## src/rtl/prefetch_queue_pkg.sv

```systemverilog
// Shared definitions for the instruction prefetch stage: word/instruction
// widths and the fetch FSM state encoding.
package prefetch_queue_pkg;

  localparam int INSTR_W = 32;
  localparam int WORD_W  = 16;

  typedef enum logic {
    FETCH_IDLE = 1'b0,
    FETCH_WAIT = 1'b1
  } fetch_state_e;

endpackage

```

## src/rtl/prefetch_queue_if.sv

```systemverilog
// Decoder handshake, redirect and memory-bus signals of the prefetch stage.
// master = prefetch_queue itself, slave = the decoder/memory environment.
interface prefetch_queue_if #(
  parameter int ADDR_W = 16
);
  import prefetch_queue_pkg::*;

  logic                rqi_p;
  logic                aki_n;
  logic [INSTR_W-1:0]  cmd_n;
  logic                flush_p;
  logic [ADDR_W-1:0]   flush_pc;
  logic                mem_req_p;
  logic [ADDR_W-1:0]   mem_adr_p;
  logic                mem_ack_n;
  logic [WORD_W-1:0]   mem_din_n;

  modport master (
    input  rqi_p, flush_p, flush_pc, mem_ack_n, mem_din_n,
    output aki_n, cmd_n, mem_req_p, mem_adr_p
  );

  modport slave (
    output rqi_p, flush_p, flush_pc, mem_ack_n, mem_din_n,
    input  aki_n, cmd_n, mem_req_p, mem_adr_p
  );

endinterface

```

## src/rtl/prefetch_queue_fifo.sv

```systemverilog
// Circular word buffer: single-word push, two-word pop, synchronous clear.
// The two oldest words are always visible so the caller can register them.
module pq_fifo
  import prefetch_queue_pkg::*;
#(
  parameter int DEPTH = 4,
  parameter int CNT_W = $clog2(DEPTH + 1)
) (
  input  logic              clk,
  input  logic              rst_n,
  input  logic              clear,
  input  logic              push,
  input  logic [WORD_W-1:0] push_data,
  input  logic              pop2,
  output logic [CNT_W-1:0]  count,
  output logic [WORD_W-1:0] old_word,
  output logic [WORD_W-1:0] young_word
);

  localparam int PTR_W = $clog2(DEPTH);

  logic [WORD_W-1:0] mem [DEPTH];
  logic [PTR_W-1:0]  rd_ptr_reg;
  logic [PTR_W-1:0]  wr_ptr_reg;
  logic [CNT_W-1:0]  count_reg;

  // Storage carries no reset; only pointers and count define what is valid.
  always_ff @(posedge clk) begin
    if (push && !clear)
      mem[wr_ptr_reg] <= push_data;
  end

  always_ff @(posedge clk or negedge rst_n) begin
    if (!rst_n) begin
      rd_ptr_reg <= '0;
      wr_ptr_reg <= '0;
      count_reg  <= '0;
    end else if (clear) begin
      rd_ptr_reg <= '0;
      wr_ptr_reg <= '0;
      count_reg  <= '0;
    end else begin
      if (push)
        wr_ptr_reg <= wr_ptr_reg + PTR_W'(1);
      if (pop2)
        rd_ptr_reg <= rd_ptr_reg + PTR_W'(2);
      case ({push, pop2})
        2'b10:   count_reg <= count_reg + CNT_W'(1);
        2'b01:   count_reg <= count_reg - CNT_W'(2);
        2'b11:   count_reg <= count_reg - CNT_W'(1);
        default: count_reg <= count_reg;
      endcase
    end
  end

  assign count      = count_reg;
  assign old_word   = mem[rd_ptr_reg];
  assign young_word = mem[rd_ptr_reg + PTR_W'(1)];

endmodule

```

## src/rtl/prefetch_queue.sv

```systemverilog
// Instruction prefetch stage: fetches 16-bit words into a small queue and
// hands the decoder 32-bit pairs; a flush redirects fetching to a new PC.
module prefetch_queue
  import prefetch_queue_pkg::*;
#(
  parameter int                DEPTH    = 4,
  parameter int                ADDR_W   = 16,
  parameter logic [ADDR_W-1:0] RESET_PC = '0
) (
  input  logic                clk,
  input  logic                rst_n,
  prefetch_queue_if.master    bus
);

  localparam int               CNT_W    = $clog2(DEPTH + 1);
  localparam logic [CNT_W-1:0] FULL_CNT = CNT_W'(DEPTH);
  localparam logic [CNT_W-1:0] PAIR_CNT = CNT_W'(2);

  fetch_state_e       state_reg, state_next;
  logic [ADDR_W-1:0]  pc_reg, pc_next;
  logic [ADDR_W-1:0]  adr_reg, adr_next;
  logic               discard_reg, discard_next;
  logic               push;
  logic               ack_fire;
  logic               aki_reg;
  logic [INSTR_W-1:0] cmd_reg;
  logic [CNT_W-1:0]   count;
  logic [WORD_W-1:0]  old_word;
  logic [WORD_W-1:0]  young_word;

  pq_fifo #(
    .DEPTH (DEPTH)
  ) u_fifo (
    .clk        (clk),
    .rst_n      (rst_n),
    .clear      (bus.flush_p),
    .push       (push),
    .push_data  (bus.mem_din_n),
    .pop2       (ack_fire),
    .count      (count),
    .old_word   (old_word),
    .young_word (young_word)
  );

  always_ff @(posedge clk or negedge rst_n) begin
    if (!rst_n) begin
      state_reg   <= FETCH_IDLE;
      pc_reg      <= RESET_PC;
      adr_reg     <= RESET_PC;
      discard_reg <= 1'b0;
    end else begin
      state_reg   <= state_next;
      pc_reg      <= pc_next;
      adr_reg     <= adr_next;
      discard_reg <= discard_next;
    end
  end

  // A flush in IDLE only retargets the PC, so the next request is issued
  // one cycle later at flush_pc rather than at the stale PC.
  always_comb begin
    state_next   = state_reg;
    pc_next      = pc_reg;
    adr_next     = adr_reg;
    discard_next = discard_reg;
    push         = 1'b0;
    case (state_reg)
      FETCH_IDLE: begin
        if (bus.flush_p) begin
          pc_next = bus.flush_pc;
        end else if (count < FULL_CNT) begin
          state_next = FETCH_WAIT;
          adr_next   = pc_reg;
        end
      end
      FETCH_WAIT: begin
        if (bus.mem_ack_n) begin
          state_next   = FETCH_IDLE;
          discard_next = 1'b0;
          if (bus.flush_p) begin
            pc_next = bus.flush_pc;
          end else if (!discard_reg) begin
            push    = 1'b1;
            pc_next = pc_reg + ADDR_W'(1);
          end
        end else if (bus.flush_p) begin
          // The bus still owes us this word; drop it when it arrives.
          discard_next = 1'b1;
          pc_next      = bus.flush_pc;
        end
      end
      default: state_next = FETCH_IDLE;
    endcase
  end

  assign ack_fire = bus.rqi_p && !aki_reg && (count >= PAIR_CNT) && !bus.flush_p;

  always_ff @(posedge clk or negedge rst_n) begin
    if (!rst_n) begin
      aki_reg <= 1'b0;
      cmd_reg <= '0;
    end else begin
      aki_reg <= ack_fire;
      if (ack_fire)
        cmd_reg <= {old_word, young_word};
    end
  end

  assign bus.aki_n     = aki_reg;
  assign bus.cmd_n     = cmd_reg;
  assign bus.mem_req_p = (state_reg == FETCH_WAIT);
  assign bus.mem_adr_p = adr_reg;

endmodule

```

## src/flat_wrapper.sv

```systemverilog
// flat-port wrapper written by rule: the top's interface ports become plain ports
module prefetch_queue_flat import prefetch_queue_pkg::*;
#(
  parameter int                DEPTH    = 4,
  parameter int                ADDR_W   = 16,
  parameter logic [ADDR_W-1:0] RESET_PC = '0
)
  (clk, rst_n, bus_rqi_p, bus_flush_p, bus_flush_pc, bus_mem_ack_n, bus_mem_din_n, bus_aki_n, bus_cmd_n, bus_mem_req_p, bus_mem_adr_p);
  prefetch_queue_if #(.ADDR_W(ADDR_W)) bus_i ();
  input  logic clk;
  input  logic rst_n;
  input wire logic [$bits(bus_i.rqi_p)-1:0] bus_rqi_p;
  input wire logic [$bits(bus_i.flush_p)-1:0] bus_flush_p;
  input wire logic [$bits(bus_i.flush_pc)-1:0] bus_flush_pc;
  input wire logic [$bits(bus_i.mem_ack_n)-1:0] bus_mem_ack_n;
  input wire logic [$bits(bus_i.mem_din_n)-1:0] bus_mem_din_n;
  output wire logic [$bits(bus_i.aki_n)-1:0] bus_aki_n;
  output wire logic [$bits(bus_i.cmd_n)-1:0] bus_cmd_n;
  output wire logic [$bits(bus_i.mem_req_p)-1:0] bus_mem_req_p;
  output wire logic [$bits(bus_i.mem_adr_p)-1:0] bus_mem_adr_p;
  assign bus_i.rqi_p = bus_rqi_p;
  assign bus_i.flush_p = bus_flush_p;
  assign bus_i.flush_pc = bus_flush_pc;
  assign bus_i.mem_ack_n = bus_mem_ack_n;
  assign bus_i.mem_din_n = bus_mem_din_n;
  assign bus_aki_n = bus_i.aki_n;
  assign bus_cmd_n = bus_i.cmd_n;
  assign bus_mem_req_p = bus_i.mem_req_p;
  assign bus_mem_adr_p = bus_i.mem_adr_p;
  prefetch_queue #(.DEPTH(DEPTH), .ADDR_W(ADDR_W), .RESET_PC(RESET_PC)) u_core (.clk(clk), .rst_n(rst_n), .bus(bus_i));
endmodule
```

## config.mk

```make
export PLATFORM = ihp-sg13g2
export DESIGN_NAME = prefetch_queue_flat
export DESIGN_NICKNAME = d
export VERILOG_FILES = /design/src/rtl/prefetch_queue_pkg.sv /design/src/rtl/prefetch_queue_if.sv /design/src/rtl/prefetch_queue_fifo.sv /design/src/rtl/prefetch_queue.sv /design/src/flat_wrapper.sv
export SDC_FILE = /design/constraint.sdc
export NUM_CORES = 1
export LEC_CHECK = 0
export BUFFER_PORTS_ARGS = -buffer_cell sg13g2_buf_2
export CORE_ASPECT_RATIO = 2
export CORE_MARGIN = 20
export CORE_UTILIZATION = 39
export DETAILED_ROUTE_END_ITERATION = 16
export GPL_TIMING_DRIVEN = 0
export PLACE_DENSITY = 0.56
export SLEW_MARGIN = 30
export SYNTH_ARGS = -nofsm -noshare
export SYNTH_HDL_FRONTEND = slang
export SYNTH_SLANG_ARGS = --single-unit
export TNS_END_PERCENT = 10
```

## constraint.sdc

```tcl
create_clock -name clk -period 2.1 [get_ports clk]
set_input_delay 0.42 -clock clk [delete_from_list [all_inputs] [get_ports clk]]
set_output_delay 0.42 -clock clk [all_outputs]
set_load 0.02 [all_outputs]
```

==> flow_summary.json, run 1 <==
{
  "dp_slack_ns": -0.00179,
  "postCtsSetupBuffers": 0,
  "diodes": 0,
  "track_usage_pct": 7.34,
  "post-route-util_pct": 51.3,
  "initial_utilization_pct": 40.0,
  "fin_area_um2": 13800,
  "max-vdd-ir-drop_mv": 7.46,
  "synth_top_area_cell": "dfrbpq_1",
  "leakagePower_nw": 914,
  "cts_tree": "done",
  "synth_cell_types": 27,
  "cts_hold_buf": 0,
  "yosysMostFrequentCell": "dfrbpq_1",
  "min_path_type": "in -> reg",
  "vias": 4413,
  "syn_area_um2": 10800,
  "slew_headroom_pct": 82.3,
  "wl_metal2_um": 12700,
  "synth.avg_cell_area_um2": 21.7,
  "violations": "max-fanout violations",
  "cellPowerDensity_nw_per_um2": 625,
  "setup_tns_ns": 0,
  "cts_root_buffer": "buf_8",
  "htree_levels": 5,
  "drc": 0,
  "dieArea_um2": 43400,
  "slew_viol_final": 0,
  "grt_setup_unrepaired": "false",
  "grt_overflow": 0,
  "numCtsBuffers": 49,
  "die_y_um": 275,
  "nFillCells": 1523,
  "finalHoldViolCount": 0,
  "path_class": "reg -> reg",
  "die_w_um": 158,
  "min_period_ns": 1.85,
  "drive_gt1_share_pct": 21.2,
  "clockBufferDepth": 3,
  "antenna_found_initial": 0,
  "well_tap_count": 0,
  "critPathCaptureType": "flip-flop",
  "arrival_ns": 2.09,
  "area_delta_synth_final_pct": 28.2,
  "drtIter0Drc": 196,
  "synthTopCellsByCount": "dfrbpq_1 (137), mux2_1 (81), a21oi_1 (70)",
  "metal3_length_um": 9730,
  "setup_viol": 0,
  "final_cell_count_no_fill": 739,
  "synth_top_area_share_pct": 62.1,
  "worst_slack_ns": 0.255,
  "clkPwrFrac_pct": 37.4,
  "fmax_mhz": 542,
  "syn_inst": 497,
  "intPower_mw": 7.02,
  "fin_crit_sh_pct": 87.9,
  "clk_pin_slew_ns": 0.02,
  "p_switching_mw": 1.62,
  "ant_nets": 0,
  "vias_per_cell": 5.97,
  "routed-wl-metal4_um": 685,
  "pwr-share-seq_pct": 51.2,
  "swShare_pct": 18.8,
  "synthFlopType": "dfrbpq_1",
  "largest_reg_flops": 64,
  "clock_sinks": 137,
  "grt_max_degree": 17,
  "cp-start-kind": "flip-flop",
  "first_pass_iters": 4,
  "critPathMaxFanout": 8,
  "final_nets": 769,
  "largest-register": "u_core.u_fifo.mem",
  "worst_pin_slew_ns": 0.444,
  "grt_pass1_vias": 4673,
  "dp_hpwl_um": 17600,
  "yosys_register_bits": 137,
  "wl_per_cell_um": 31.3,
  "maxCapViolCount": 0,
  "clock_latency_ns": 0.37,
  "placed_cell_area_um2": 12300,
  "wl_um": 23100,
  "fp-row-count": 61,
  "coreArea_um2": 27000,
  "dp_cells": 681,
  "fin_worst_skew_ns": 0.00582,
  "io_pins": 87,
  "yosysWarnings": 1,
  "comb_power_share_pct": 11.4,
  "place.gp.congestion": 0.495,
  "seq_area_frac_synth_pct": 62.1,
  "synth.area.top_cells": "dfrbpq_1 (62%), mux2_1 (14%), a21oi_1 (5.9%)",
  "required_ns": 2.34,
  "outcome": "finished, violations left",
  "drv_fanout": 1,
  "cts.repair.resized": 0,
  "grt_pass1_wl_um": 34800,
  "io_buffer_count": 85
}
==> power groups by stage <==
stage / sequential (mW) / combinational, mW / clock, mW
global placement: 4.45 / 0.961 / 0
global route: 4.48 / 1.09 / 3.39
floorplan: 4.54 / 0.519 / 0
finish: 4.43 / 0.986 / 3.23
CTS: 4.44 / 1.00 / 3.26
detailed placement: 4.46 / 0.992 / 0
==> critical path: stages (launching register included) <==
cell	delay [ns]
dfrbpq_1	0.19
buf_8	0.09
nand3b_1	0.16
buf_4	0.14
buf_1	0.18
nor4_1	0.16
buf_2	0.21
buf_8	0.12
buf_1	0.24
mux2_1	0.23
==> path summary, 6_finish.rpt <==
kind / startpoint / to / slack, ns / cells past startpoint
min: bus_flush_pc[2] / u_core.pc_reg[2]$_DFFE_PN0P_ / 0.23 / 3
max reg2reg: u_core.bus.mem_req_p$_DFF_PN0_ / u_core.u_fifo.mem[3][14]$_DFFE_PP_ / 0.25 / 9
min reg2reg: u_core.bus.cmd_n[9]$_DFFE_PN0P_ / u_core.bus.cmd_n[9]$_DFFE_PN0P_ / 0.30 / 2
max in group asynchronous: rst_n / u_core.bus.mem_adr_p[2]$_DFFE_PN0P_ / 0.93 / 5
min in group asynchronous: rst_n / u_core.bus.cmd_n[8]$_DFFE_PN0P_ / 0.44 / 2
max: u_core.bus.mem_req_p$_DFF_PN0_ / u_core.u_fifo.mem[3][14]$_DFFE_PP_ / 0.25 / 9
==> cells in the final DEF, fill, tap and decap left out, drive strengths merged <==
cell type / count
or2: 2
buf: 202
nand2: 23
mux2: 81
nand4: 6
or3: 1
nand2b: 3
xnor2: 7
nor2b: 34
nor2: 45
and2: 2
nand3: 7
tiehi: 64
nand3b: 1
and4: 2
dfrbpq: 137
a21oi: 70
o21ai: 15
nor3: 4
inv: 16
nor4: 6
xor2: 11
==> per-stage QoR <==
step / total power, mW / hold slack, ns
floorplan: 5.06 / 0.280
global route: 8.96 / 0.202
finish: 8.65 / 0.229
global placement: 5.41 / 0.290
detailed placement: 5.45 / 0.292
CTS: 8.70 / 0.206
==> kinds of logic (layout without fill, tap and decap cells) <==
group,Yosys count,in the layout,synth area share (%)
multiplexers,81,81,13.6
buffers and inverters,39,218,3.68
other,1,64,0.0672
AO/OA/AOI/OAI,85,85,7.14
AND/OR/NAND/NOR,136,136,11.0
XOR/XNOR,18,18,2.42
flip-flops,137,137,62.1
==> routing by layer <==
metal	track usage (%)	up-vias	share of wire, %
Metal1	-	2230	-
Metal2	19.1	2083	55
Metal3	10.9	100	42
Metal4	0.173	0	3.0
Metal5	0	-	0
==> area by class of cell <==
cell class	instances	area, um^2	area share [%]
clock inverter	9	49.0	0.354
tie	64	464	3.35
multi-input combinational	320	3690	26.6
buffer	32	359	2.59
timing repair buffer	121	1030	7.46
sequential	137	6710	48.5
clock buffer	49	1500	10.9
inverter	7	38.1	0.275
Power figures use the tool's default switching activity.
==> run 2: changes to the inputs <==
--- a/config.mk
+++ b/config.mk
@@ -5,6 +5,7 @@
 export SDC_FILE = /design/constraint.sdc
 export NUM_CORES = 1
 export LEC_CHECK = 0
+export ABC_AREA = 1
 export BUFFER_PORTS_ARGS = -buffer_cell sg13g2_buf_2
 export CORE_ASPECT_RATIO = 2
 export CORE_MARGIN = 20
@@ -12,8 +13,8 @@
 export DETAILED_ROUTE_END_ITERATION = 16
 export GPL_TIMING_DRIVEN = 0
 export PLACE_DENSITY = 0.56
+export SKIP_CTS_REPAIR_TIMING = 1
 export SLEW_MARGIN = 30
 export SYNTH_ARGS = -nofsm -noshare
 export SYNTH_HDL_FRONTEND = slang
 export SYNTH_SLANG_ARGS = --single-unit
-export TNS_END_PERCENT = 10
==> flow_summary.json, run 2 <==
{
  "worst_pin_slew_ns": 0.315,
  "cp_slowest_cell": "buf_1",
  "syn_area_um2": 11000,
  "grt_setup_unrepaired": "false",
  "synth_cell_types": 24,
  "fin_worst_skew_ns": 0.00902,
  "diodes": 0,
  "fmax_mhz": 608,
  "htree_levels": 5,
  "vias": 5447,
  "numCtsBuffers": 49,
  "fin_area_um2": 14100,
  "grt_overflow": 0,
  "place.gp.congestion": 0.537,
  "critPathMaxFanout": 8,
  "cellPowerDensity_nw_per_um2": 633,
  "wl_um": 27100,
  "initial_utilization_pct": 39.6,
  "final_nets": 945,
  "worst_slack_ns": 0.455,
  "fp-row-count": 62,
  "dp_slack_ns": 0.0995,
  "drc": 0,
  "finalHoldViolCount": 0,
  "track_usage_pct": 8.44,
  "grt_pass1_vias": 5565,
  "slew_viol_final": 0,
  "mostFrequentLayoutCell": "o21ai_1",
  "grt_max_degree": 17,
  "synth.area.top_cells": "dfrbpq_1 (61%), o21ai_1 (12%), nand2_1 (7.4%)",
  "yosys_register_bits": 137,
  "final_cell_mix": "o21ai_1 (142), dfrbpq_1 (137), nand2_1 (112), buf_2 (98), buf_1 (72)",
  "nFillCells": 1637,
  "seq_area_frac_synth_pct": 60.9,
  "drv_fanout": 1,
  "ff2ff_setup_slack_ns": 0.46,
  "required_ns": 2.32,
  "largest_reg_flops": 64,
  "routed-wl-metal4_um": 1640,
  "placed_cell_area_um2": 12600,
  "dp_hpwl_um": 21500,
  "io_pins": 87,
  "first_pass_iters": 5,
  "area_delta_synth_final_pct": 28.4,
  "dieArea_um2": 44100,
  "drive_gt1_share_pct": 17.7,
  "path_class": "reg -> reg",
  "critPathCaptureType": "flip-flop",
  "crit_path_cell_trace": "nand2b_1 -> nor2_1 -> inv_2 -> nor2_2 -> buf_2 -> buf_1 -> buf_2 -> buf_1 -> a21oi_1",
  "cts_root_buffer": "buf_8",
  "seqCellArea_um2": 6710,
  "synthFlopType": "dfrbpq_1",
  "largest-register": "u_core.u_fifo.mem",
  "cts_tree": "done",
  "outcome": "finished, violations left",
  "drtIter0Drc": 345,
  "min_period_ns": 1.64,
  "ant_nets": 0,
  "slew_headroom_pct": 87.5,
  "post-route-util_pct": 50.9,
  "die_y_um": 278,
  "critical_path.max_stage_delay_ns": 0.23,
  "synthTopCellsByCount": "o21ai_1 (142), dfrbpq_1 (137), nand2_1 (112)",
  "synth_top_area_share_pct": 60.9,
  "min_path_type": "in -> reg",
  "violations": "max-fanout violations",
  "wl_per_cell_um": 29.6,
  "metal3_length_um": 10000,
  "yosysWarnings": 1,
  "clock_latency_ns": 0.37,
  "syn_inst": 661,
  "max-vdd-ir-drop_mv": 10.4,
  "cp-start-kind": "flip-flop",
  "maxCapViolCount": 0,
  "well_tap_count": 0,
  "leakagePower_nw": 935,
  "synth.avg_cell_area_um2": 16.7,
  "antenna_found_initial": 0,
  "clk_pin_slew_ns": 0.03,
  "clock_sinks": 137,
  "io_buffer_count": 85,
  "clockBufferDepth": 3,
  "yosysMostFrequentCell": "o21ai_1",
  "die_w_um": 159,
  "synth_top_area_cell": "dfrbpq_1",
  "grt_pass1_wl_um": 40600,
  "wl_metal2_um": 15400,
  "coreArea_um2": 27800,
  "setup_tns_ns": 0,
  "vias_per_cell": 5.95,
  "arrival_ns": 1.87,
  "fin_crit_sh_pct": 78.3,
  "multi_input_area_um2": 3710,
  "setup_viol": 0
}
## run 2: final timing paths
kind                                                startpoint                                    to  cells past startpoint
setup / recovery                    u_core.bus.aki_n$_DFF_PN0_      u_core.bus.cmd_n[10]$_DFFE_PN0P_                      9
hold / removal                                   bus_mem_ack_n        u_core.bus.mem_req_p$_DFF_PN0_                      2
setup reg to reg                    u_core.bus.aki_n$_DFF_PN0_      u_core.bus.cmd_n[10]$_DFFE_PN0P_                      9
hold reg to reg            u_core.bus.mem_adr_p[3]$_DFFE_PN0P_   u_core.bus.mem_adr_p[3]$_DFFE_PN0P_                      2
max in group asynchronous                                rst_n  u_core.bus.mem_adr_p[10]$_DFFE_PN0P_                      6
min in group asynchronous                                rst_n       u_core.bus.cmd_n[9]$_DFFE_PN0P_                      2
## run 2: power by group
part	total [mW]	switching [mW]	internal, mW
Clock	3.23	0.962	2.27
Combinational	1.16	0.694	0.466
Sequential	4.56	0.205	4.35
Total	8.95	1.86	7.09
## run 2: kinds of logic after synthesis
family                 count (synthesis)  share of synthesized area (%)
AND/OR/NAND/NOR                      232                           16.7
buffers and inverters                 90                           5.39
flip-flops                           137                           60.9
XOR/XNOR                               4                          0.527
other                                  1                         0.0659
AO/OA/AOI/OAI                        197                           16.4
## run 2: cell type report
| cell class | count | share of cell area (%) |
|---|---|---|
| tie | 64 | 3.28 |
| sequential | 137 | 47.4 |
| clock buffer | 49 | 10.6 |
| buffer | 38 | 2.17 |
| multi-input combinational | 433 | 26.2 |
| inverter | 52 | 2.03 |
| timing repair buffer | 133 | 7.91 |
| clock inverter | 9 | 0.346 |
## run 2: per-layer routing
layer | global-route usage, % | vias to the layer above | share of wire [%]
Metal3 | 10.8 | 177 | 37
Metal5 | 0 | - | 0.0037
Metal1 | - | 2721 | -
Metal4 | 0.955 | 2 | 6.1
Metal2 | 23.9 | 2547 | 57
## run 2: through the flow
stage	hold WS (ns)	cells	power, mW
global route	0.225	915	9.28
detailed placement	0.279	857	5.75
floorplan	0.266	724	5.23
global placement	0.275	809	5.70
CTS	0.224	915	9.00
finish	0.238	915	8.95
## run 2: worst max-delay path: cells and delay by family (launching register included)
kind            cells  cell delay, ns
flops               1            0.17
buf+inv             5            0.82
simple gates        3            0.38
compound gates      1            0.12
